Note: the PDK is modified. The flow below ran on IHP SG13G2 with a modified .lib file, in which the cells' delays, pin capacitances and power were randomly rescaled. The results are therefore not those of the original IHP SG13G2. The other PDK files (.lef, .gds, wire RC) are unchanged.

<file path="src/rtl/edge_event_arbiter.sv">
// Multi-channel rising-edge front end: synchronisers, Moore edge FSMs,
// pending-event latches and a round-robin valid/ready event port.
module edge_event_arbiter #(
  parameter int N_CH        = 4,
  parameter int SYNC_STAGES = 2,
  localparam int IDX_W      = $clog2(N_CH)
) (
  input  logic             clk,
  input  logic             reset,
  input  logic [N_CH-1:0]  level,
  input  logic [N_CH-1:0]  enable,
  input  logic             evt_ready,
  output logic             evt_valid,
  output logic [IDX_W-1:0] evt_ch,
  output logic [N_CH-1:0]  pending,
  output logic             overrun,
  input  logic             overrun_clr
);

  typedef enum logic [1:0] {
    ZERO = 2'd0,
    EDGE = 2'd1,
    ONE  = 2'd2
  } state_t;

  logic [N_CH-1:0]  sync_q [SYNC_STAGES];
  logic [N_CH-1:0]  s;
  logic [N_CH-1:0]  tick;
  logic [N_CH-1:0]  set;
  logic [N_CH-1:0]  gnt;
  logic [N_CH-1:0]  gnt_eff;
  logic [N_CH-1:0]  pend_nxt;
  logic [IDX_W-1:0] gnt_idx;
  logic [IDX_W-1:0] cand;
  logic [IDX_W-1:0] ptr;
  logic             found;
  logic             slot_free;
  logic             load;
  logic             ovr_set;

  always_ff @(posedge clk) begin
    if (reset) begin
      for (int j = 0; j < SYNC_STAGES; j++)
        sync_q[j] <= '0;
    end else begin
      sync_q[0] <= level;
      for (int j = 1; j < SYNC_STAGES; j++)
        sync_q[j] <= sync_q[j-1];
    end
  end

  assign s = sync_q[SYNC_STAGES-1];

  for (genvar i = 0; i < N_CH; i++) begin : g_ch
    state_t st;

    always_ff @(posedge clk) begin
      if (reset) begin
        st <= ZERO;
      end else begin
        unique case (st)
          ZERO: if (s[i]) st <= EDGE;
          EDGE: st <= s[i] ? ONE : ZERO;
          ONE:  if (!s[i]) st <= ZERO;
          default: st <= ZERO;
        endcase
      end
    end

    assign tick[i] = (st == EDGE);
  end

  assign set       = tick & enable;
  assign slot_free = !evt_valid || evt_ready;

  // Round-robin search starts just after the last granted channel.
  always_comb begin
    gnt     = '0;
    gnt_idx = '0;
    found   = 1'b0;
    cand    = '0;
    for (int d = 1; d <= N_CH; d++) begin
      cand = IDX_W'((int'(ptr) + d) % N_CH);
      if (!found && pending[cand]) begin
        found        = 1'b1;
        gnt_idx      = cand;
        gnt[cand]    = 1'b1;
      end
    end
  end

  assign load     = slot_free && found;
  assign gnt_eff  = load ? gnt : '0;
  // A new tick outranks the grant clear; disabling drops the event.
  assign pend_nxt = ((pending & ~gnt_eff) | set) & enable;
  assign ovr_set  = |(set & pending & ~gnt_eff);

  always_ff @(posedge clk) begin
    if (reset) begin
      pending   <= '0;
      overrun   <= 1'b0;
      evt_valid <= 1'b0;
      evt_ch    <= '0;
      ptr       <= IDX_W'(N_CH - 1);
    end else begin
      pending <= pend_nxt;
      if (ovr_set)
        overrun <= 1'b1;
      else if (overrun_clr)
        overrun <= 1'b0;
      if (slot_free) begin
        evt_valid <= found;
        if (found) begin
          evt_ch <= gnt_idx;
          ptr    <= gnt_idx;
        end
      end
    end
  end

endmodule
</file>
<file path="config.mk">
export PLATFORM = ihp-sg13g2
export DESIGN_NAME = edge_event_arbiter
export DESIGN_NICKNAME = d
export VERILOG_FILES = /design/src/rtl/edge_event_arbiter.sv
export SDC_FILE = /design/constraint.sdc
export NUM_CORES = 1
export LEC_CHECK = 0
export BUFFER_PORTS_ARGS = -buffer_cell sg13g2_buf_2
export CORE_MARGIN = 18
export CORE_UTILIZATION = 46
export DETAILED_ROUTE_END_ITERATION = 6
export GPL_TIMING_DRIVEN = 0
export HOLD_SLACK_MARGIN = 0.05
export LIB_FILES = /design/modified/sg13g2_stdcell_typ_1p20V_25C.lib
export PLACE_DENSITY = 0.68
export SYNTH_ARGS = -nofsm -noshare
export SYNTH_HDL_FRONTEND = slang
export SYNTH_SLANG_ARGS = --single-unit
</file>
<file path="constraint.sdc">
create_clock -name clk -period 1.55 [get_ports clk]
set_clock_uncertainty 0.15 [all_clocks]
set_input_delay 0.2325 -clock clk [delete_from_list [all_inputs] [get_ports clk]]
set_output_delay 0.2325 -clock clk [all_outputs]
set_load 0.005 [all_outputs]
</file>
<file path="ihp-sg13g2_excerpts/config.mk">
# From ihp-sg13g2/config.mk (excerpt)
# The design's config.mk overrides what is set with ?=.
export DONT_USE_CELLS += \
sg13g2_lgcp_1 \
sg13g2_sighold \
sg13g2_slgcp_1 \
sg13g2_dfrbp_2
export CORE_MARGIN ?= 17.5
export PLACE_DENSITY ?= 0.65
export MIN_ROUTING_LAYER    ?= Metal2
export MAX_ROUTING_LAYER    ?= Metal5
</file>
<file path="ihp-sg13g2_excerpts/tech.lef">
# From ihp-sg13g2/lef/sg13g2_tech.lef (excerpt)
LAYER Metal2
  TYPE ROUTING ;
  DIRECTION VERTICAL ;
  PITCH 0.48 ;
  WIDTH 0.20 ;
END Metal2
LAYER Metal3
  TYPE ROUTING ;
  DIRECTION HORIZONTAL ;
  PITCH 0.42 ;
  WIDTH 0.20 ;
END Metal3
LAYER Metal4
  TYPE ROUTING ;
  DIRECTION VERTICAL ;
  PITCH 0.48 ;
  WIDTH 0.20 ;
END Metal4
LAYER Metal5
  TYPE ROUTING ;
  DIRECTION HORIZONTAL ;
  PITCH 0.42 ;
  WIDTH 0.20 ;
END Metal5
# From ihp-sg13g2/lef/sg13g2_stdcell.lef (excerpt)
SITE CoreSite
  CLASS CORE ;
  SIZE 0.48 BY 3.78 ;
END CoreSite
</file>
<file path="ihp-sg13g2_excerpts/setRC.tcl">
# From ihp-sg13g2/setRC.tcl (excerpt)
# kohm/um and pF/um, for estimates until the routed wires are extracted.
set_layer_rc -layer Metal2 -resistance 2.53519E-03 -capacitance 1.69121E-04
set_layer_rc -layer Metal3 -resistance 1.54329E-03 -capacitance 1.82832E-04
set_layer_rc -layer Metal4 -resistance 6.31424E-04 -capacitance 1.66454E-04
set_layer_rc -layer Metal5 -resistance 6.84051E-04 -capacitance 8.57431E-05
set_wire_rc -signal -resistance 2.07259E-03 -capacitance 1.73072E-04
set_wire_rc -clock -resistance 2.48603E-03 -capacitance 1.44812E-04
</file>
<file path="ihp-sg13g2_excerpts/modified/cells.lib">
/* modified .lib (not the original values) */
/* An excerpt, not the whole library; the values are the modified ones that the flow read. Cells:
   for some kinds of gate, the type with the most instances after synthesis. It also covers part of
   the worst setup path after layout. Delay tables are given for some arcs of that path, cut to the
   rows and columns near its slews and loads. Of an arc's conditions, only those that set its delay
   on the path are kept. The other tables are samples, cut to their first index points. Other cells,
   attributes and tables are omitted. */
/* /design/modified/sg13g2_stdcell_typ_1p20V_25C.lib (modified) */
library (sg13g2_stdcell_typ_1p20V_25C) {
  delay_model : table_lookup;
  capacitive_load_unit (1,pf);
  leakage_power_unit : "1pW";
  time_unit : "1ns";
  voltage_unit : "1V";
  nom_voltage : 1.2;
  power_lut_template (POWER_7x7ds1) {
    variable_1 : input_transition_time;
    variable_2 : total_output_net_capacitance;
  }
  lu_table_template (TIMING_DELAY_7x7ds1) {
    variable_1 : input_net_transition;
    variable_2 : total_output_net_capacitance;
  }
  power_lut_template (passive_POWER_7x1ds1) {
    variable_1 : input_transition_time;
  }
  cell (sg13g2_a21oi_1) {
    area : 9.072;
    cell_leakage_power : 59.528;
    pin (Y) {
      direction : "output";
      function : "!((A1*A2)+B1)";
      timing () {
        related_pin : "A1";
        timing_sense : negative_unate;
        timing_type : combinational;
        cell_fall (TIMING_DELAY_7x7ds1) {
          index_1 ("0.0186, 0.0966");
          index_2 ("0.001, 0.0234");
          values ( \
            "0.0580462, 0.197387", \
            "0.10089, 0.259142" \
          );
        }
      }
      internal_power () {
        related_pin : "B1";
        rise_power (POWER_7x7ds1) {
          index_1 ("0.0186, 0.0966, 0.174");
          index_2 ("0.001, 0.0234");
          values ( \
            "0.00315284, 0.00378189", \
            "0.00306927, 0.00343201", \
            "0.00328577, 0.00332439" \
          );
        }
      }
    }
    pin (A1) {
      direction : "input";
      capacitance : 0.00364684;
    }
    pin (A2) {
      direction : "input";
      capacitance : 0.00368988;
    }
    pin (B1) {
      direction : "input";
      capacitance : 0.00348273;
    }
  }
  cell (sg13g2_a221oi_1) {
    area : 14.5152;
    pin (Y) {
      direction : "output";
      function : "!((A1*A2)+(B1*B2)+C1)";
      timing () {
        related_pin : "A2";
        timing_sense : negative_unate;
        timing_type : combinational;
        when : "(A1 * B1 * !B2 * !C1)";
        cell_rise (TIMING_DELAY_7x7ds1) {
          index_1 ("0.0186, 0.0966");
          index_2 ("0.001, 0.0234");
          values ( \
            "0.174373, 0.46787", \
            "0.218865, 0.51421" \
          );
        }
      }
    }
    pin (A1) {
      direction : "input";
      capacitance : 0.00358953;
    }
    pin (A2) {
      direction : "input";
      capacitance : 0.00363299;
    }
    pin (B1) {
      direction : "input";
      capacitance : 0.00353868;
    }
    pin (B2) {
      direction : "input";
      capacitance : 0.00365491;
    }
    pin (C1) {
      direction : "input";
      capacitance : 0.00345564;
    }
  }
  cell (sg13g2_and3_1) {
    area : 12.7008;
    cell_leakage_power : 115.863;
    pin (X) {
      direction : "output";
      function : "(A*B*C)";
      timing () {
        related_pin : "A";
        timing_sense : positive_unate;
        timing_type : combinational;
        cell_rise (TIMING_DELAY_7x7ds1) {
          index_1 ("0.0186, 0.0966");
          index_2 ("0.001, 0.0234, 0.039");
          values ( \
            "0.163619, 0.301225, 0.381237", \
            "0.221494, 0.360029, 0.440566" \
          );
        }
      }
    }
    pin (A) {
      direction : "input";
      capacitance : 0.00223143;
    }
    pin (B) {
      direction : "input";
      capacitance : 0.00221268;
    }
    pin (C) {
      direction : "input";
      capacitance : 0.00221978;
    }
  }
  cell (sg13g2_buf_8) {
    area : 23.5872;
    cell_leakage_power : 505.664;
    pin (X) {
      direction : "output";
      function : "A";
      timing () {
        related_pin : "A";
        timing_sense : positive_unate;
        timing_type : combinational;
        cell_fall (TIMING_DELAY_7x7ds1) {
          index_1 ("0.0186, 0.0966");
          index_2 ("0.001, 0.1872, 0.312");
          values ( \
            "0.113473, 0.231451, 0.295744", \
            "0.180356, 0.300512, 0.364912" \
          );
        }
      }
    }
    pin (A) {
      direction : "input";
      capacitance : 0.010022;
    }
  }
  cell (sg13g2_dfrbpq_1) {
    area : 48.9888;
    cell_leakage_power : 280.784;
    pin (Q) {
      direction : "output";
      function : "IQ";
    }
    pin (CLK) {
      direction : "input";
      capacitance : 0.00285277;
      internal_power () {
        rise_power (passive_POWER_7x1ds1) {
          index_1 ("0.0186, 0.0966, 0.174");
          values ( \
            "0.0149132, 0.0143917, 0.0144273" \
          );
        }
      }
    }
    pin (D) {
      direction : "input";
      capacitance : 0.00146221;
    }
    pin (RESET_B) {
      direction : "input";
      capacitance : 0.00523926;
    }
    ff (IQ,IQN) {
      clear : "RESET_B'";
      clocked_on : "CLK";
      next_state : "D";
    }
  }
  cell (sg13g2_dfrbpq_2) {
    area : 50.8032;
    pin (Q) {
      direction : "output";
      function : "IQ";
      timing () {
        related_pin : "CLK";
        timing_sense : non_unate;
        timing_type : rising_edge;
        cell_fall (TIMING_DELAY_7x7ds1) {
          index_1 ("0.0186, 0.0966");
          index_2 ("0.001, 0.0468");
          values ( \
            "0.183476, 0.252086", \
            "0.22481, 0.293341" \
          );
        }
      }
    }
    pin (CLK) {
      direction : "input";
      capacitance : 0.00286243;
    }
    pin (D) {
      direction : "input";
      capacitance : 0.00146598;
    }
    pin (RESET_B) {
      direction : "input";
      capacitance : 0.00528464;
    }
    ff (IQ,IQN) {
      clear : "RESET_B'";
      clocked_on : "CLK";
      next_state : "D";
    }
  }
  cell (sg13g2_inv_1) {
    area : 5.4432;
    cell_leakage_power : 39.692;
    pin (Y) {
      direction : "output";
      function : "!(A)";
      timing () {
        related_pin : "A";
        timing_sense : negative_unate;
        timing_type : combinational;
        cell_rise (TIMING_DELAY_7x7ds1) {
          index_1 ("0.0186, 0.0966");
          index_2 ("0.001, 0.0234");
          values ( \
            "0.0222099, 0.0916887", \
            "0.0430201, 0.137569" \
          );
        }
      }
    }
    pin (A) {
      direction : "input";
      capacitance : 0.00312552;
    }
  }
  cell (sg13g2_nand2_1) {
    area : 7.2576;
    cell_leakage_power : 42.2477;
    pin (Y) {
      direction : "output";
      function : "!(A*B)";
      timing () {
        related_pin : "A";
        timing_sense : negative_unate;
        timing_type : combinational;
        cell_rise (TIMING_DELAY_7x7ds1) {
          index_1 ("0.0186, 0.0966, 0.174");
          index_2 ("0.001, 0.0234, 0.039");
          values ( \
            "0.0261257, 0.0998893, 0.14961", \
            "0.0502614, 0.14894, 0.200435", \
            "0.0623062, 0.187804, 0.245449" \
          );
        }
      }
    }
    pin (A) {
      direction : "input";
      capacitance : 0.00268391;
    }
    pin (B) {
      direction : "input";
      capacitance : 0.00276965;
    }
  }
  cell (sg13g2_nor2b_1) {
    area : 9.072;
    cell_leakage_power : 97.6935;
    pin (Y) {
      direction : "output";
      function : "!(A+!B_N)";
      internal_power () {
        related_pin : "B_N";
        rise_power (POWER_7x7ds1) {
          index_1 ("0.0186, 0.0966, 0.174");
          index_2 ("0.001, 0.0234");
          values ( \
            "0.00467145, 0.00485052", \
            "0.00456478, 0.004794", \
            "0.00452907, 0.00473961" \
          );
        }
      }
    }
    pin (A) {
      direction : "input";
      capacitance : 0.00239725;
    }
    pin (B_N) {
      direction : "input";
      capacitance : 0.00185806;
    }
  }
  cell (sg13g2_nor3_2) {
    area : 16.3296;
    pin (Y) {
      direction : "output";
      function : "!(A+B+C)";
      timing () {
        related_pin : "C";
        timing_sense : negative_unate;
        timing_type : combinational;
        cell_rise (TIMING_DELAY_7x7ds1) {
          index_1 ("0.0186, 0.0966, 0.174");
          index_2 ("0.001, 0.0468, 0.078");
          values ( \
            "0.0560205, 0.306766, 0.472818", \
            "0.0841282, 0.342235, 0.509155", \
            "0.101387, 0.379272, 0.546123" \
          );
        }
      }
    }
    pin (A) {
      direction : "input";
      capacitance : 0.00472295;
    }
    pin (B) {
      direction : "input";
      capacitance : 0.00471648;
    }
    pin (C) {
      direction : "input";
      capacitance : 0.00456892;
    }
  }
  cell (sg13g2_nor4_2) {
    area : 21.7728;
    pin (Y) {
      direction : "output";
      function : "!(A+B+C+D)";
      timing () {
        related_pin : "D";
        timing_sense : negative_unate;
        timing_type : combinational;
        cell_fall (TIMING_DELAY_7x7ds1) {
          index_1 ("0.174, 0.3294, 0.6408");
          index_2 ("0.001, 0.0468, 0.078");
          values ( \
            "0.0721552, 0.19123, 0.243932", \
            "0.0900492, 0.254749, 0.322083", \
            "0.111208, 0.347352, 0.439818" \
          );
        }
      }
    }
    pin (A) {
      direction : "input";
      capacitance : 0.00472228;
    }
    pin (B) {
      direction : "input";
      capacitance : 0.00468807;
    }
    pin (C) {
      direction : "input";
      capacitance : 0.00465109;
    }
    pin (D) {
      direction : "input";
      capacitance : 0.00453786;
    }
  }
  cell (sg13g2_o21ai_1) {
    area : 9.072;
    cell_leakage_power : 54.4552;
    pin (Y) {
      direction : "output";
      function : "!((A1+A2)*B1)";
      timing () {
        related_pin : "A1";
        timing_sense : negative_unate;
        timing_type : combinational;
        cell_rise (TIMING_DELAY_7x7ds1) {
          index_1 ("0.0186, 0.0966, 0.174");
          index_2 ("0.001, 0.0234, 0.039");
          values ( \
            "0.0661731, 0.221391, 0.327674", \
            "0.0943948, 0.253472, 0.360035", \
            "0.112745, 0.280927, 0.387881" \
          );
        }
      }
    }
    pin (A1) {
      direction : "input";
      capacitance : 0.00340527;
    }
    pin (A2) {
      direction : "input";
      capacitance : 0.00337401;
    }
    pin (B1) {
      direction : "input";
      capacitance : 0.00324173;
    }
  }
  cell (sg13g2_or2_2) {
    area : 10.8864;
    cell_leakage_power : 62.204;
    pin (X) {
      direction : "output";
      function : "(A+B)";
      timing () {
        related_pin : "A";
        timing_sense : positive_unate;
        timing_type : combinational;
        cell_fall (TIMING_DELAY_7x7ds1) {
          index_1 ("0.0186, 0.0966");
          index_2 ("0.001, 0.0468, 0.078");
          values ( \
            "0.188088, 0.310468, 0.369108", \
            "0.235911, 0.359106, 0.418275" \
          );
        }
      }
    }
    pin (A) {
      direction : "input";
      capacitance : 0.0027017;
    }
    pin (B) {
      direction : "input";
      capacitance : 0.00251199;
    }
  }
  cell (sg13g2_tiehi) {
    area : 7.2576;
    cell_leakage_power : 39.4849;
    pin (L_HI) {
      direction : "output";
      function : "1";
    }
  }
  cell (sg13g2_xnor2_1) {
    area : 14.5152;
    cell_leakage_power : 89.5928;
    pin (Y) {
      direction : "output";
      function : "!(A^B)";
      timing () {
        related_pin : "A";
        timing_sense : non_unate;
        timing_type : combinational;
        cell_rise (TIMING_DELAY_7x7ds1) {
          index_1 ("0.0186, 0.0966");
          index_2 ("0.001, 0.0234");
          values ( \
            "0.0636434, 0.218106", \
            "0.0958672, 0.255742" \
          );
        }
      }
    }
    pin (A) {
      direction : "input";
      capacitance : 0.00601532;
    }
    pin (B) {
      direction : "input";
      capacitance : 0.00544449;
    }
  }
}
</file>
# results with the modified .lib
Use of the excerpt's cells after synthesis --
Cells by type:
- dfrbpq_1 | count 26, area of all instances 1273.7 µm²
- a21oi_1 | count 14, area of all instances 127.0 µm²
- nor2b_1 | count 12, area of all instances 108.9 µm²
- o21ai_1 | count 11, area of all instances 99.8 µm²
- nand2_1 | count 10, area of all instances 72.6 µm²
- inv_1 | count 9, area of all instances 49.0 µm²
- xnor2_1 | count 3, area of all instances 43.5 µm²
- buf_8 | count 2, area of all instances 47.2 µm²
- a221oi_1 | count 2, area of all instances 29.0 µm²
- and3_1 | count 2, area of all instances 25.4 µm²
- or2_2 | count 2, area of all instances 21.8 µm²
- nor4_2 | count 1, area of all instances 21.8 µm²
- nor3_2 | count 1, area of all instances 16.3 µm²
- tiehi | count 1, area of all instances 7.3 µm²
- other types (14) | count 39, area of all instances 370.1 µm²
- total | count 135, area of all instances 2313.3 µm²

Slew, load and delay along the final worst setup path --
Loads are pin plus wire capacitance. Wire resistance can move a delay away from a plain table lookup.
Start of the path: path type register -> register, clock arrival at the launching flip-flop 0.3886 ns
Arc by arc:
- dfrbpq_2 | pins CLK->Q, edge in and out rise->fall, wire delay to the input 0.0000 ns, input transition 0.0860 ns, load 0.0161 pF, cell delay 0.2417 ns
- buf_8 | pins A->X, edge in and out fall->fall, wire delay to the input 0.0003 ns, input transition 0.0413 ns, load 0.0362 pF, cell delay 0.1553 ns
- or2_2 | pins A->X, edge in and out fall->fall, wire delay to the input 0.0004 ns, input transition 0.0519 ns, load 0.0128 pF, cell delay 0.2400 ns
- a221oi_1 | pins A2->Y, edge in and out fall->rise, wire delay to the input 0.0000 ns, input transition 0.0721 ns, load 0.0151 pF, cell delay 0.3903 ns
- nor4_2 | pins D->Y, edge in and out rise->fall, wire delay to the input 0.0003 ns, input transition 0.3624 ns, load 0.0051 pF, cell delay 0.1079 ns
- nor3_2 | pins C->Y, edge in and out fall->rise, wire delay to the input 0.0000 ns, input transition 0.0873 ns, load 0.0044 pF, cell delay 0.1000 ns
- a21oi_1 | pins A1->Y, edge in and out rise->fall, wire delay to the input 0.0000 ns, input transition 0.0896 ns, load 0.0039 pF, cell delay 0.1173 ns
At the end point: arrival 1.7421 ns, required time 1.6525 ns, setup slack -0.0896 ns

# results with the modified .lib
==> results.toml <==
[detailed_routing]
viasPerCell = 5.39
first_pass_iters = 4
drt_iter0_drc = 94
wl_per_cell_um = 19.6
vias = 1121
wirelength_um = 4080
drc = 0
ant_nets = 0

[critical_path]
cp.depth = 6
worst-path-buf-inv = 1
startpoint_type = "flip-flop"
critPathCaptureType = "flip-flop"
critPathSlowestCell = "a221oi_1"
cp_max_fo = 8
startpoint = "pending[1]"
crit_arrival_ns = 1.74
worstPathCellList = "buf_8, or2_2, a221oi_1, nor4_2, nor3_2, a21oi_1"
crit_required_ns = 1.65
r2r_start = "pending[1]"
reg2reg_depth = 6
critPathMaxStageDelay_ns = 0.39
rr_endpoint = "overrun"
rrSetupSlack_ns = -0.09
setup.worst_path.end = "overrun"
critPathTopFamily = "compound AO/OA/AOI/OAI gates"
criticalPathCategory = "reg -> reg"

[placement]
dp_cells = 185
port_buffers = 19
hpwl_um = 2990
gp_congestion = 0.475
postPlaceCellArea_mm2 = 0.00271

[flow_run]
cap_violations = 0

[floorplan]
tapCellCount = 0
die_w_um = 107
coreArea_mm2 = 0.00480
num_io_pins = 20
fp.dieH_um = 107
die-area_mm2 = 0.0114
initial_core_util_pct = 48.2
core.rowCount = 18

[global_route]
antenna_found_initial = 0
grt_usage_pct = 5.64
grt_pass1_vias = 1173
grt_max_degree = 9
gr-total-overflow = 0
grt_pass1_wl_um = 6920

[worst_hold_path]
min-delay-start = "overrun_clr"
min_path_type = "in -> reg"

[cts]
clk_path_buf_depth = 2
cts.htree.levels = 2
clock_latency_ns = 0.39
clkTransAtPathRegs_ns = 0.09
cts.sinks = 26
root_buffer = "buf_4"
cts_tree = "built"
cts_made_buffers = 5

[sta]
fanout_violations = 0
post-route-period-util_pct = 106
worst_pin_slew_ns = 0.362
slew_viol_final = 0
period_minus_slack_ns = 1.64
finalSetupViolations = 2
maxSlewHeadroom_pct = 85.5
fin_ws_ns = -0.0897
rsz0062_at_grt = "yes"
fmax_mhz = 610
hold_violations = 0

[synth]
ys_ff_latch = 26
synth_comb_area_leader = "simple AND/OR/NAND/NOR gates"
synth_area_leaders = "dfrbpq_1 (55%), a21oi_1 (5.5%), nor2b_1 (4.7%)"
synth_compound_area_share_pct = 13.2
synth.area.mux_share_pct = 0
yosys_warnings = 1
synth_largest_area_cell = "dfrbpq_1"
synth_area_mm2 = 0.00231
synthCells = 135
synth-seq-area-share_pct = 55.1
synth_top_area_share_pct = 55.1
yosysUniqueCellTypes = 28
avgSynthCellArea_um2 = 17.1
yosys.area_share.simple_pct = 24.5
synthXorXnorAreaFrac_pct = 1.88

[final_layout]
fillCellCount = 249
layoutNonFillerInstCount = 208
diodes = 0
syn_to_final_growth_pct = 33.8
nNetsFinal = 220
design_area_mm2 = 0.00310
drive_gt1_share_pct = 21.2
utilization_pct = 64.5

[status]
status = "complete, but fails checks"
violations = "setup timing"

[power_and_ir_drop]
power_density_mw_per_mm2 = 525
fin_total_pwr_mw = 1.63
vdd_drop_max_v = 0.00492
leakage_nw = 83.4
-- placed cells by master, fill, tap and decap left out, types with 4 or more instances in the layout --
cell type,instances
dfrbpq_2,4
dlygate4sd3_1,10
buf_8,6
nand2_1,10
nor2b_1,12
o21ai_1,11
dfrbpq_1,22
a21oi_1,14
inv_1,9
nand2b_1,8
nor2_1,6
nor3_1,8
buf_4,5
buf_1,10
tiehi,26
buf_2,21
-- logic make-up (layout without fill, tap and decap cells) --
| logic type | Yosys count | in the layout |
|---|---|---|
| AO/OA/AOI/OAI | 31 | 31 |
| XOR/XNOR | 3 | 3 |
| buffers and inverters | 13 | 61 |
| flip-flops | 26 | 26 |
| other | 1 | 26 |
| AND/OR/NAND/NOR | 61 | 61 |
-- flip-flops by register name (all words and copies together), names as in the netlist --
name	count
g_ch.st	8
sync_q	8
pending	4
evt_ch	2
ptr	2
evt_valid	1
overrun	1
-- worst register-to-register path: cells and delay by family (launching register included) --
| family | cells | stage delay [ns] |
|---|---|---|
| AOI/OAI and AO/OA | 2 | 0.51 |
| buffers and inverters | 1 | 0.16 |
| DFF | 1 | 0.24 |
| and+or+nand+nor | 3 | 0.45 |
-- what timing repair did --
item / in CTS / in global routing
gates resized for setup: 19 / 3
setup buffers: 4 / 4
gates cloned: 0 / 0
hold buffers: 10 / 0
hold endpoints to repair: 9 / 0
pin swaps: 8 / 11
endpoints found under the setup margin: 10 / 6
-- final cells by class --
| type | count | area [µm²] | share of cell area (%) |
|---|---|---|---|
| multi-input combinational | 95 | 936 | 30.2 |
| timing repair buffer | 42 | 495 | 16.0 |
| tie | 26 | 189 | 6.10 |
| buffer | 3 | 54.4 | 1.76 |
| inverter | 9 | 49.0 | 1.58 |
| clock buffer | 7 | 90.7 | 2.93 |
| sequential | 26 | 1280 | 41.4 |
-- metal layers --
| layer | wire, µm | vias up | track usage, % |
|---|---|---|---|
| Metal1 | - | 596 | - |
| Metal2 | 2260 | 475 | 16.1 |
| Metal3 | 1510 | 50 | 7.22 |
| Metal4 | 315 | 0 | 0.432 |
| Metal5 | 0 | - | 0 |
-- Yosys cell counts --
cell and n:
buf_1 1, a22oi_1 1, nor4_2 1, dfrbpq_1 26, nand3_1 2, nor2b_2 1, and3_1 2, nor3_1 9
buf_4 1, nand2b_1 8, nor4_1 1, or2_2 2, xnor2_1 3, nand2_1 10, a221oi_1 2, and2_1 1
nand4_1 1, or2_1 2, a21oi_1 14, tiehi 1, a21o_1 3, and4_1 1, buf_8 2, o21ai_1 11
nor2b_1 12, nor2_1 7, inv_1 9, nor3_2 1
-- worst min path at each step --
| stage | end | slack (ns) | depth (start not counted) |
|---|---|---|---|
| floorplan | g_ch[2].st[0] | 0.12 | 1 |
| global placement | sync_q[0][5] | 0.13 | 1 |
| detailed placement | sync_q[0][4] | 0.14 | 1 |
| CTS | overrun | 0.09 | 4 |
| global route | overrun | 0.09 | 4 |
| finish | overrun | 0.1 | 4 |
-- stage by stage --
stage	worst slack, ns	setup TNS (ns)	hold slack (ns)
floorplan	0.141	0	0.123
global placement	-0.0455	-0.0455	0.132
detailed placement	-0.353	-1.58	0.140
CTS	-0.139	-0.150	0.0913
global route	-0.174	-0.282	0.0891
finish	-0.0897	-0.141	0.0966
-- where the power goes --
part / internal [mW] / switching (mW)
sequential: 1.23 / 0.00587
combinational: 0.0556 / 0.0412
clock: 0.154 / 0.141
total: 1.44 / 0.188
Power figures use the tool's default switching activity.
